File: config.mk
export PLATFORM = ihp-sg13g2
export DESIGN_NAME = adder_result_accumulator
export DESIGN_NICKNAME = d
export VERILOG_FILES = /design/src/rtl/adder_result_accumulator.sv
export SDC_FILE = /design/constraint.sdc
export NUM_CORES = 1
export LEC_CHECK = 0
export BUFFER_PORTS_ARGS = -buffer_cell sg13g2_buf_2
export CAP_MARGIN = 20
export CORE_AREA = 20 20 305 237
export CTS_CLUSTER_DIAMETER = 40
export DETAILED_ROUTE_END_ITERATION = 12
export DIE_AREA = 0 0 325 257
export MAX_ROUTING_LAYER = Metal4
export PLACE_DENSITY = 0.44
export SETUP_SLACK_MARGIN = 0.05
export SLEW_MARGIN = 20
export SYNTH_ARGS = -nofsm -noshare
export SYNTH_HDL_FRONTEND = slang
export SYNTH_SLANG_ARGS = --single-unit
export TNS_END_PERCENT = 1
File: constraint.sdc
create_clock -name clk -period 2.41 [get_ports clk]
set_input_delay 0.482 -clock clk [delete_from_list [all_inputs] [get_ports clk]]
set_output_delay 0.482 -clock clk [all_outputs]
set_load 0.005 [all_outputs]
File: src/rtl/adder_result_accumulator.sv
// adder_result_accumulator
// Collects {co, sum} results from the 32-bit adder and sums N_TERMS of them
// (or fewer on flush) into a wide total. The total, its term count and a
// sticky overflow flag are presented through a one-deep output register.
//
// Handshakes: a transfer happens on a rising clk edge where valid and ready
// are both 1. Input side: in_valid/in_ready, with in_ready depending only on
// the FSM state. Output side: out_valid/out_ready, with out_valid held and
// the result stable until out_ready is seen.
module adder_result_accumulator #(
  parameter int SUM_W   = 32,
  parameter int ACC_W   = 48,
  parameter int N_TERMS = 4,
  localparam int CNT_W  = $clog2(N_TERMS + 1)
) (
  input  logic             clk,
  input  logic             rst,
  input  logic             in_valid,
  output logic             in_ready,
  input  logic [SUM_W-1:0] sum,
  input  logic             co,
  input  logic             flush,
  output logic             out_valid,
  input  logic             out_ready,
  output logic [ACC_W-1:0] acc_out,
  output logic [CNT_W-1:0] acc_count,
  output logic             acc_ovf
);

  // ACCUM takes terms; DRAIN holds a result until the consumer takes it.
  typedef enum logic {
    ACCUM = 1'b0,
    DRAIN = 1'b1
  } state_t;

  state_t           state;
  logic [ACC_W-1:0] acc;
  logic [CNT_W-1:0] cnt;
  logic             ovf;

  logic             accept;
  logic             emit;
  logic             carry;
  logic [ACC_W-1:0] term;
  logic [ACC_W-1:0] add_in;
  logic [ACC_W-1:0] acc_sum;
  logic [CNT_W-1:0] cnt_sum;

  // Zero-extend the adder result (carry included) to accumulator width.
  always_comb begin
    term = '0;
    term[SUM_W:0] = {co, sum};
  end

  // Ready is a pure function of state, so there is no path from out_ready.
  assign in_ready = (state == ACCUM);
  assign accept   = in_valid && in_ready;
  assign add_in   = accept ? term : '0;

  // One adder serves both the plain-accumulate and the emit cases.
  assign {carry, acc_sum} = {1'b0, acc} + {1'b0, add_in};
  assign cnt_sum          = cnt + CNT_W'(accept);

  // Emit on a full batch, or on flush when there is at least one term to send.
  assign emit = in_ready &&
                ((accept && (cnt_sum == CNT_W'(N_TERMS))) ||
                 (flush && ((cnt != '0) || accept)));

  // Batch state, FSM and registered result outputs.
  always_ff @(posedge clk or posedge rst) begin
    if (rst) begin
      state     <= ACCUM;
      acc       <= '0;
      cnt       <= '0;
      ovf       <= 1'b0;
      out_valid <= 1'b0;
      acc_out   <= '0;
      acc_count <= '0;
      acc_ovf   <= 1'b0;
    end else begin
      case (state)
        ACCUM: begin
          if (emit) begin
            acc_out   <= acc_sum;
            acc_count <= cnt_sum;
            acc_ovf   <= ovf | carry;
            out_valid <= 1'b1;
            acc       <= '0;
            cnt       <= '0;
            ovf       <= 1'b0;
            state     <= DRAIN;
          end else if (accept) begin
            acc <= acc_sum;
            cnt <= cnt_sum;
            ovf <= ovf | carry;
          end
        end
        DRAIN: begin
          // Result registers keep their values after the handshake.
          if (out_ready) begin
            out_valid <= 1'b0;
            state     <= ACCUM;
          end
        end
        default: state <= ACCUM;
      endcase
    end
  end

endmodule

Yosys cells after proc, flatten, opt, wreduce, memory -nomap -nowiden
Cells that the tools add are included.

cells by class
  $add $sub $neg = 2
  equal/unequal tests = 3
  muxes and demuxes = 13
  bitwise operators = 2
  reductions and logical operators = 11

operators by type and width
  operator            count
  $mux 48             2
  $add 48x33->49      1
  $mux 33             1
  $mux 1              6
  $mux 3              2
  $reduce_and 2->1    3
  $logic_and 1x1->1   4
  $pmux 1 s2          2
  $add 3x1->3         1
  $eq 3x3->1 const B  1
  $reduce_bool 3->1   1
  $logic_or 1x1->1    2
  $ne 2x1->1 const B  1
  $ne 2x2->1 const B  1
  $reduce_bool 2->1   1
  $not 1->1           1
  $or 1x1->1          1

word-level totals
  register bits after elaboration = 106
  bits of input ports = 38
  logic and storage cells = 39

Logic depth before layout (Yosys ltp)
Gate-level depths: netlist (run 1).

  depth in word-level cells = 9
  gate-level depth with buffers = 19
  gate-level depth less buffers = 13

Least setup slack after synthesis (run 1)
OpenSTA, ideal clock, no wires.

  path type = input to register
  start point = in sum[5]
  end point = reg acc_out[43]
  setup time = 128 ps
  arrival = 2,242 ps
  required time = 2,282 ps
  slack = 40 ps
  stages on the path = 17
  path buffers = 4
  cells stage by stage = buf_1 -> xnor2_1 -> nor4_2 -> nand4_1 -> nand3_1 -> nand4_1 -> nand4_1 -> nand2_2 -> o21ai_1 -> buf_4 -> and2_1 -> buf_2 -> and2_1 -> buf_2 -> nand3_1 -> xor2_1 -> o21ai_1

on the way
  longest elaborated chain between the ends = 2

ends and longest elaborated chain
  item                    line  text
  start: declaration      20    input logic [SUM_W-1:0] sum,
  $mux 33                 58    assign add_in = accept ? term : '0;
  $add 48x33->49          61    assign {carry, acc_sum} = {1'b0, acc} + {1'b0, add_in};
  end signal: assignment  84    acc_out <= acc_sum;
  end: declaration        25    output logic [ACC_W-1:0] acc_out,

No other way between the ends.
A chain may end at the register's enable or synchronous reset.

Worst setup path after layout (run 1)
  start point = in sum[0]
  end point = reg acc[32]

on the way
  longest elaborated chain between the ends = 4

ends and longest elaborated chain
  item                    line  text
  $mux 33                 58
  $add 48x33->49          61
  $mux 48                 92    end else if (accept) begin
  $mux 48                 83    if (emit) begin
  end signal: assignment  93    acc <= acc_sum;
  end: declaration        37    logic [ACC_W-1:0] acc;

No other way between the ends. The select of a mux whose other input is x is not followed.

==> flow_metrics.env, run 1 <==
export IMPL_clock_sinks=106
export IMPL_arrival_ps=2690
export IMPL_first_pass_iters=4
export IMPL_syn_num_nets=1136
export IMPL_tns_ps=-1831
export IMPL_grt_max_degree=17
export IMPL_drt_iter0_drc=241
export IMPL_drc=0
export IMPL_synth_top_area_cell="dfrbpq_1"
export IMPL_place_area_um2=16800
export IMPL_io_pins=92
export IMPL_portBuffers=91
export IMPL_finalWirelength_mm=38.40
export IMPL_worst_setup_path_type="input pin to register"
export IMPL_rrSetupSlack_ps=-90
export IMPL_rows=56
export IMPL_cts_tree="built"
export IMPL_synth_cell_types=34
export IMPL_final_common_cell="buf_1"
export IMPL_ys_flop_type="dfrbpq_1"
export IMPL_syn2layout_area_growth_pct=25.20
export IMPL_crit_path_max_incr_delay_ps=260
export IMPL_power_uw=8310
export IMPL_hold_buffers=0
export IMPL_syn_avg_cell_area_um2=13.21
export IMPL_htree_levels=4
export IMPL_synthTopCellsByArea="dfrbpq_1, o21ai_1, nand2_1, xnor2_1, buf_1"
export IMPL_final_cells=1415
export IMPL_worstPathRequired_ps=2520
export IMPL_hold_violations=0
export IMPL_nets=1449
export IMPL_drv_fanout=1
export IMPL_dp_hpwl_mm=30.56
export IMPL_status="complete, but fails checks"
export IMPL_drv_slew=0
export IMPL_routed_via_density=5.861
export IMPL_critPathLaunchType="input pin"
export IMPL_num_vias=8294
export IMPL_setup_slack_ps=-171.5
export IMPL_drtAntennaViolNets=0
export IMPL_initial_core_util=0.2408
export IMPL_crit_slowest_cell="nand4_1"
export IMPL_relSlewSlack=0.8859
export IMPL_min_from="acc_out[42]"
export IMPL_grt_first_pass_wirelength_mm=59.23
export IMPL_tightest_slew_ps=286.1
export IMPL_min_period_ps=2581
export IMPL_finalCritPeriodShare=1.071
export IMPL_violations="fanout limit, setup timing"
export IMPL_ys_warn_count=1
export IMPL_crit_path_max_fanout=4
export IMPL_cts_buffer_depth=2
export IMPL_grt_usage=0.08481
export IMPL_dieArea_um2=83530
export IMPL_powerDensity_nw_per_um2=457.5
export IMPL_wl_per_cell_um=27.14
export IMPL_min_delay_path_class="register to register"
export IMPL_ys_seq_area_frac=0.3579
export IMPL_end_kind="register"
export IMPL_synthDominantCellAreaShare=0.3579
export IMPL_r2r_start="acc[1]"
export IMPL_r2r_cells=17
export IMPL_cts_buffers=17
export IMPL_die_h_um=257
export IMPL_antenna_found_initial=0
export IMPL_root_buffer="buf_16"
export IMPL_crit_cells=18
export IMPL_cts_clk_slew_worst_paths_ps=30
export IMPL_min_delay_path_depth=2
export IMPL_core_area_um2=60250
export IMPL_final_area_um2=18170
export IMPL_nFillCells=4178
export IMPL_netlist_instances=1098
export IMPL_die_x_um=325
export IMPL_finalSetupViolations=29
export IMPL_path_buf_inv=5
export IMPL_path_cells="buf_16 -> a22oi_1 -> buf_1 -> o21ai_1 -> buf_8 -> nand4_1 -> buf_1 -> nand3_1 -> nand4_1 -> nand4_1 -> nand4_1 -> nand4_1 -> buf_2 -> nand4_1 -> nand4_1 -> xnor2_1 -> a21o_1 -> a21o_1"
export IMPL_fmax_mhz=387.4
export IMPL_leakagePower_uw=2.703
export IMPL_peakVddDrop_v=0.009161
export IMPL_crit_top_cell="nand4_1"
export IMPL_final_cell_mix="buf_1, o21ai_1, nand2_1, buf_2, dfrbpq_1"
export IMPL_setup_worst_path_start="sum[0]"
export IMPL_multi_input_area_um2=8230
export IMPL_tap_cells=0
export IMPL_maxCapViolations=0
export IMPL_dp_cells=1346
export IMPL_diodes=0
export IMPL_finalClockSkew_ps=3.750
export IMPL_crit_family="simple AND/OR/NAND/NOR gates"
export IMPL_reg2reg_to="acc[32]"
export IMPL_overflow=0
export IMPL_ff_latch_area_um2=5195
export IMPL_synth_area_um2=14510
export IMPL_grt_pass1_vias=8864
export IMPL_synth_seq_cells=106
export IMPL_crit_end="acc[32]"
export IMPL_gp_congestion=0.6281
export IMPL_rsz0062_at_grt="yes"
export IMPL_drive_gt1_frac=0.1435
export IMPL_insertion_delay_ps=220
export IMPL_whs_ps=280.1
==> cell type report <==
| cell class | count | share of cell area |
|---|---|---|
| clock buffers | 17 | 0.04245 |
| clock inverters | 6 | 0.001798 |
| inverters | 33 | 0.009988 |
| multi-input cells | 842 | 0.4531 |
| flip-flops and latches | 106 | 0.2860 |
| repair buffers | 411 | 0.2068 |
==> worst min path at each step <==
stage / slack (ps) / end
final: 280 / acc_out[42]
after floorplan: 270 / acc_out[47]
after detailed placement: 270 / acc_out[30]
after global placement: 270 / acc_out[13]
after global routing: 300 / acc_out[22]
after CTS: 280 / acc_out[9]
==> cells in the mapped netlist (17+ instances only) <==
library cell,number
buf_1,93
nand3_1,38
nand2_1,162
buf_2,18
inv_1,33
a21o_1,28
and2_1,34
nand4_1,27
nor3_1,17
a21oi_1,67
xnor2_1,66
nor2b_1,32
nor2_1,62
xor2_1,29
dfrbpq_1,106
a22oi_1,32
or2_1,22
o21ai_1,168
==> per-layer routing <==
metal / up-vias / wire (µm) / track usage
Metal1: 4422 / - / -
Metal3: 78 / 20020 / 0.1161
Metal2: 3794 / 17830 / 0.1280
Metal5: - / 0 / -
Metal4: 0 / 546 / 0.001089
==> timing repair <==
item                                   CTS  global route
pin swaps                               23            41
endpoints found under the hold margin    0             0
setup endpoints to repair                7            55
setup buffers                           41            11
gates resized for setup                 12            26
==> stage by stage <==
step	worst slack [ps]	utilization
after detailed placement	-308.3	0.2788
final	-171.5	0.3015
after CTS	20.64	0.2994
after floorplan	39.75	-
after global routing	-276.4	0.3015
after global placement	-291.2	0.2788
==> logic make-up after synthesis <==
family / after synthesis / synth area share
muxes: 5 / 0.006253
xor gates and xnor gates: 95 / 0.09504
AOI/OAI and AO/OA: 301 / 0.2014
and+or+nand+nor: 441 / 0.2607
DFF: 106 / 0.3579
buffers and inverters: 150 / 0.07866
==> tightest hold or removal path, cell delays in order, from the launching register on <==
cell	delay, ps
dfrbpq_1	170
nand2_1	40
o21ai_1	40
==> power breakdown <==
part / switching [µW] / internal, µW
sequential: 303 / 3080
clock: 588 / 1030
combinational: 1780 / 1520
total: 2680 / 5630
==> registers in the layout, indices dropped and copies added (netlist names) <==
| signal | cells |
|---|---|
| acc | 48 |
| out_valid | 1 |
| ovf | 1 |
| acc_ovf | 1 |
| acc_count | 3 |
| cnt | 3 |
| acc_out | 48 |
| state | 1 |
Note: power is estimated with default switching activity, not from simulation.
==> run 2: changes to the inputs <==
--- a/config.mk
+++ b/config.mk
@@ -12,7 +12,7 @@
 export DETAILED_ROUTE_END_ITERATION = 12
 export DIE_AREA = 0 0 325 257
 export MAX_ROUTING_LAYER = Metal4
-export PLACE_DENSITY = 0.44
+export PLACE_DENSITY = 0.43
 export SETUP_SLACK_MARGIN = 0.05
 export SLEW_MARGIN = 20
 export SYNTH_ARGS = -nofsm -noshare
==> constraint.sdc (replaced) <==
create_clock -name clk -period 3.2 [get_ports clk]
set_input_delay 0.64 -clock clk [delete_from_list [all_inputs] [get_ports clk]]
set_output_delay 0.64 -clock clk [all_outputs]
set_load 0.005 [all_outputs]
==> run 2 against run 1 <==
The run ends with fanout limit unresolved. Clock power fell by 25%. Final cell count fell by 14%. Global-route usage fell by 0.38 points. Combinational power fell by 38%. Largest cell class unchanged. Wire length fell by 4.3%. Via count fell by 6.7%. Worst setup slack improved by 600 ps. Sequential share of layout area rose by 3.6 points. Clock skew rose by 1.8 ps. Hold slack improved by 0.87 ps. Non-clock buffer count fell by 193.
==> flow_metrics.env, run 2 (same netlist as run 1, synthesis figures left out) <==
export IMPL_final_common_cell="o21ai_1"
export IMPL_hold_violations=0
export IMPL_core_area_um2=60250
export IMPL_dr_wl_metal4_um=411
export IMPL_grt_first_pass_wirelength_mm=56.07
export IMPL_min_from="acc_out[7]"
export IMPL_nFillCells=4268
export IMPL_antenna_found_initial=0
export IMPL_routed_via_density=6.336
export IMPL_status="complete, but fails checks"
export IMPL_drc=0
export IMPL_diodes=0
export IMPL_cts_setup_buffers=0
export IMPL_insertion_delay_ps=230
export IMPL_r2r_start="state"
export IMPL_final_cell_mix="o21ai_1, nand2_1, buf_1, dfrbpq_1, buf_2"
export IMPL_crit_top_cell="and2_1"
export IMPL_powerDensity_nw_per_um2=361.2
export IMPL_drive_gt1_frac=0.09820
export IMPL_initial_core_util=0.2408
export IMPL_peakVddDrop_v=0.004375
export IMPL_finalCritPeriodShare=0.8666
export IMPL_maxCapViolations=0
export IMPL_min_delay_path_class="register to register"
export IMPL_reg2reg_to="acc[43]"
export IMPL_num_vias=7742
export IMPL_min_period_ps=2773
export IMPL_drv_fanout=1
export IMPL_drv_slew=0
export IMPL_finalSetupViolations=0
export IMPL_min_delay_path_depth=2
export IMPL_drt_iter0_drc=322
export IMPL_relSlewSlack=0.8365
export IMPL_root_buffer="buf_16"
export IMPL_multi_input_area_um2=8176
export IMPL_ff_latch_area_um2=5193
export IMPL_finalWirelength_mm=36.74
export IMPL_arrival_ps=2870
export IMPL_dieArea_um2=83530
export IMPL_io_pins=92
export IMPL_gp_congestion=0.6334
export IMPL_rows=56
export IMPL_htree_levels=4
export IMPL_tightest_slew_ps=410.0
export IMPL_violations="fanout limit"
export IMPL_portBuffers=91
export IMPL_final_area_um2=16110
export IMPL_overflow=0
export IMPL_path_cells="buf_2 -> nor2b_1 -> buf_1 -> a21oi_1 -> nor3_2 -> and2_1 -> nand4_1 -> buf_1 -> nand4_1 -> nand2_2 -> o21ai_1 -> and2_1 -> and2_1 -> nand3_1 -> xor2_1 -> o21ai_1"
export IMPL_cts_tree="built"
export IMPL_end_kind="register"
export IMPL_ctsResizeCount=0
export IMPL_place_area_um2=15310
export IMPL_nets=1256
export IMPL_crit_path_max_incr_delay_ps=280
export IMPL_path_buf_inv=3
export IMPL_first_pass_iters=4
export IMPL_crit_slowest_cell="o21ai_1"
export IMPL_dr_wl_metal3_mm=19.45
export IMPL_cts_buffer_depth=2
export IMPL_r2r_cells=16
export IMPL_rrSetupSlack_ps=610
export IMPL_cts_buffers=17
export IMPL_rsz0062_at_grt="no"
export IMPL_fmax_mhz=360.6
export IMPL_crit_family="simple AND/OR/NAND/NOR gates"
export IMPL_crit_path_max_fanout=8
export IMPL_leakagePower_uw=2.805
export IMPL_drtAntennaViolNets=0
export IMPL_worstPathRequired_ps=3300
export IMPL_grt_max_degree=17
export IMPL_metal2_length_mm=16.88
export IMPL_worst_setup_path_type="input pin to register"
export IMPL_cts_clk_slew_worst_paths_ps=30
export IMPL_syn2layout_area_growth_pct=11.03
export IMPL_hold_buffers=0
export IMPL_grt_pass1_vias=8251
export IMPL_dp_hpwl_mm=29.40
export IMPL_tns_ps=0
export IMPL_grt_usage=0.08099
export IMPL_critPathLaunchType="input pin"
export IMPL_hold_end="acc_out[7]"
export IMPL_clock_sinks=106
export IMPL_die_h_um=257
export IMPL_reg_top3="acc (48), acc_out (48)"
export IMPL_finalClockSkew_ps=5.563
export IMPL_tap_cells=0
export IMPL_die_x_um=325
export IMPL_wl_per_cell_um=30.06
## run 2: power breakdown
group	internal, µW	switching, µW	total, µW
clock	773	433	1210
combinational	800	1260	2060
sequential	2320	223	2540
total	3890	1920	5820
## run 2: area by class of cell
| class | instances | area share |
|---|---|---|
| clock buffer | 17 | 0.04787 |
| multi-input combinational | 842 | 0.5075 |
| sequential | 106 | 0.3223 |
| inverter | 33 | 0.01115 |
| timing repair buffer | 218 | 0.1091 |
| clock inverter | 6 | 0.002027 |
## run 2: tightest hold or removal path, delay by kind of cell (launching register included)
kind / cells / cell delay (ps)
compound gates: 1 / 40
simple gates: 1 / 40
flops: 1 / 170
## run 2: worst max path at each step
stage | from | end | slack [ps] | cells after the start
3_5_place_dp | in_valid | acc_out[47] | 180 | 16
6_report | in_valid | acc[43] | 430 | 16
4_1_cts | in_valid | acc[43] | 440 | 16
3_3_place_gp | in_valid | acc_out[47] | 190 | 16
2_1_floorplan | rst | acc[0] | 530 | 1
5_1_grt | sum[0] | acc_out[14] | 180 | 15
## run 2: per-stage QoR
step                      worst slack [ps]  hold slack, ps  cells  utilization  power (µW)
after floorplan                      530.3           269.9   1098            -        3926
after global placement               189.9           274.3   1199       0.2540        4654
after detailed placement             177.9           275.9   1199       0.2540        4648
after CTS                            444.5           286.3   1222       0.2674        5876
after global routing                 181.3           294.7   1222       0.2674        6207
final                                427.0           280.9   1222       0.2674        5818
## run 2: metal layers
| layer | up-vias | track usage | share of wire |
|---|---|---|---|
| Metal5 | - | - | 0 |
| Metal4 | 0 | 0 | 0.011 |
| Metal3 | 71 | 0.1136 | 0.53 |
| Metal2 | 3636 | 0.1198 | 0.46 |
| Metal1 | 4035 | - | - |
==> run 3: changes to the inputs <==
--- a/config.mk
+++ b/config.mk
@@ -7,12 +7,12 @@
 export LEC_CHECK = 0
 export BUFFER_PORTS_ARGS = -buffer_cell sg13g2_buf_2
 export CAP_MARGIN = 20
-export CORE_AREA = 20 20 305 237
+export CORE_AREA = 20 20 194 154
 export CTS_CLUSTER_DIAMETER = 40
 export DETAILED_ROUTE_END_ITERATION = 12
-export DIE_AREA = 0 0 325 257
+export DIE_AREA = 0 0 214 174
 export MAX_ROUTING_LAYER = Metal4
-export PLACE_DENSITY = 0.43
+export PLACE_DENSITY = 0.91
 export SETUP_SLACK_MARGIN = 0.05
 export SLEW_MARGIN = 20
 export SYNTH_ARGS = -nofsm -noshare
==> constraint.sdc (replaced) <==
create_clock -name clk -period 3.3 [get_ports clk]
set_input_delay 0.66 -clock clk [delete_from_list [all_inputs] [get_ports clk]]
set_output_delay 0.66 -clock clk [all_outputs]
set_load 0.005 [all_outputs]
==> run 3 against run 2 <==
The run still ends with fanout limit unresolved. Worst setup slack got worse by 170 ps. Wire length shrank 16%. Largest power group unchanged. Sequential share of layout area grew 0.33 points. Via count grew 2.4%. Critical endpoint is now acc_out[47]. Sequential cell count unchanged. Critical path depth shrank 1. Design area fell by 1.0%. Sequential power down 3%.
==> flow_metrics.env, run 3 (same netlist as run 1, synthesis figures left out) <==
export IMPL_die_h_um=174
export IMPL_routed_via_density=6.590
export IMPL_root_buffer="buf_8"
export IMPL_drv_slew=0
export IMPL_clock_sinks=106
export IMPL_core_area_um2=22330
export IMPL_finalCritPeriodShare=0.9209
export IMPL_gp_congestion=0.6462
export IMPL_drt_iter0_drc=618
export IMPL_r2r_start="state"
export IMPL_cts_setup_buffers=0
export IMPL_powerDensity_nw_per_um2=345.9
export IMPL_violations="fanout limit"
export IMPL_peakVddDrop_v=0.005533
export IMPL_tap_cells=0
export IMPL_initial_core_util=0.6497
export IMPL_finalClockSkew_ps=2.376
export IMPL_nets=1237
export IMPL_path_buf_inv=2
export IMPL_drtAntennaViolNets=0
export IMPL_crit_path_max_incr_delay_ps=290
export IMPL_num_vias=7928
export IMPL_drive_gt1_frac=0.09892
export IMPL_grt_pass1_vias=7892
export IMPL_final_cell_mix="o21ai_1, nand2_1, dfrbpq_1, buf_1, buf_2"
export IMPL_htree_levels=4
export IMPL_wl_per_cell_um=25.68
export IMPL_min_period_ps=3039
export IMPL_min_delay_path_class="register to register"
export IMPL_drv_fanout=1
export IMPL_diodes=0
export IMPL_hold_violations=0
export IMPL_overflow=0
export IMPL_tightest_slew_ps=437.9
export IMPL_dp_hpwl_mm=23.78
export IMPL_arrival_ps=3210
export IMPL_dp_cells=1180
export IMPL_relSlewSlack=0.8254
export IMPL_tns_ps=0
export IMPL_die_x_um=214
export IMPL_rsz0062_at_grt="no"
export IMPL_setup_worst_path_start="in_valid"
export IMPL_final_cells=1203
export IMPL_insertion_delay_ps=300
export IMPL_first_pass_iters=5
export IMPL_drc=0
export IMPL_status="complete, but fails checks"
export IMPL_place_area_um2=15170
export IMPL_worstPathRequired_ps=3470
export IMPL_worst_setup_path_type="input pin to register"
export IMPL_crit_family="simple AND/OR/NAND/NOR gates"
export IMPL_min_from="acc_out[15]"
export IMPL_antenna_found_initial=0
export IMPL_syn2layout_area_growth_pct=9.916
export IMPL_final_common_cell="o21ai_1"
export IMPL_cts_buffers=17
export IMPL_cts_buffer_depth=2
export IMPL_rows=34
export IMPL_cts_tree="built"
export IMPL_grt_first_pass_wirelength_mm=49.51
export IMPL_end_kind="register"
export IMPL_io_pins=92
export IMPL_cts_clk_slew_worst_paths_ps=30
export IMPL_fmax_mhz=329.1
export IMPL_dieArea_um2=37240
export IMPL_finalSetupViolations=0
export IMPL_path_cells="buf_2 -> nand2b_2 -> buf_2 -> nor4_2 -> nand4_1 -> nand3_1 -> nand4_1 -> nand4_1 -> nand2_2 -> o21ai_1 -> nand3_1 -> nor3_2 -> and2_1 -> xnor2_1 -> o21ai_1"
export IMPL_critPathLaunchType="input pin"
export IMPL_hold_buffers=0
export IMPL_crit_path_max_fanout=8
export IMPL_grt_max_degree=17
export IMPL_leakagePower_uw=0.4978
export IMPL_reg_top3="acc (48), acc_out (48)"
export IMPL_final_area_um2=15950
export IMPL_crit_slowest_cell="nand3_1"
export IMPL_finalWirelength_mm=30.90
export IMPL_ctsResizeCount=0
export IMPL_grt_usage=0.1526
export IMPL_portBuffers=91
export IMPL_crit_top_cell="nand4_1"
export IMPL_maxCapViolations=0
run 3: cell types whose count changed in the layout (fill, tap and decap cells not counted):
cell    previous run  this run
buf_16            17        16
buf_1            121       103
buf_2             97        96
buf_8              0         1
run 3: final timing paths:
path	to	depth (start not counted)	slack, ps
min in group asynchronous	ovf	2	640
worst max-delay path	acc_out[47]	15	260
worst min-delay path	acc_out[15]	2	280
worst max register to register	acc_out[47]	14	440
max in group asynchronous	acc_out[31]	5	1830
worst min register to register	acc_out[15]	2	280
run 3: cell type report:
class | count | area (µm²)
Clock buffer | 17 | 749.3
Inverter | 33 | 179.6
Clock inverter | 6 | 32.66
Sequential cell | 106 | 5193
Fill cell | 1046 | 6383
Timing Repair Buffer | 199 | 1618
Multi-Input combinational cell | 842 | 8176
run 3: power breakdown:
part | switching [µW] | internal, µW | total [µW]
Sequential | 218 | 2250 | 2470
Clock | 382 | 731 | 1110
Combinational | 1170 | 761 | 1930
Total | 1770 | 3740 | 5520
run 3: metrics by stage:
stage | hold WS [ps] | utilization | setup WS, ps | power, µW
after floorplan | 269.9 | - | 610.3 | 3807
after global placement | 272.4 | 0.6792 | 334.2 | 4297
after detailed placement | 275.3 | 0.6792 | 174.3 | 4366
after CTS | 283.6 | 0.7142 | 371.4 | 5501
after global routing | 293.5 | 0.7142 | 89.39 | 5803
final | 281.2 | 0.7142 | 260.9 | 5517
run 3: worst reg2reg max path, delay by kind of cell (launching register included):
family / cells / stage delay (ps)
simple gates: 10 / 1930
compound gates: 2 / 310
flops: 1 / 230
buf+inv: 1 / 160
xor+xnor: 1 / 110
run 3: layer usage:
layer | share of wire | wire, µm | vias up | global-route usage
Metal2 | 0.48 | 14840 | 3619 | 0.2630
Metal1 | - | - | 3985 | -
Metal5 | 0 | 0 | - | -
Metal4 | 0.055 | 1711 | 0 | 0.001763
Metal3 | 0.46 | 14340 | 324 | 0.1845
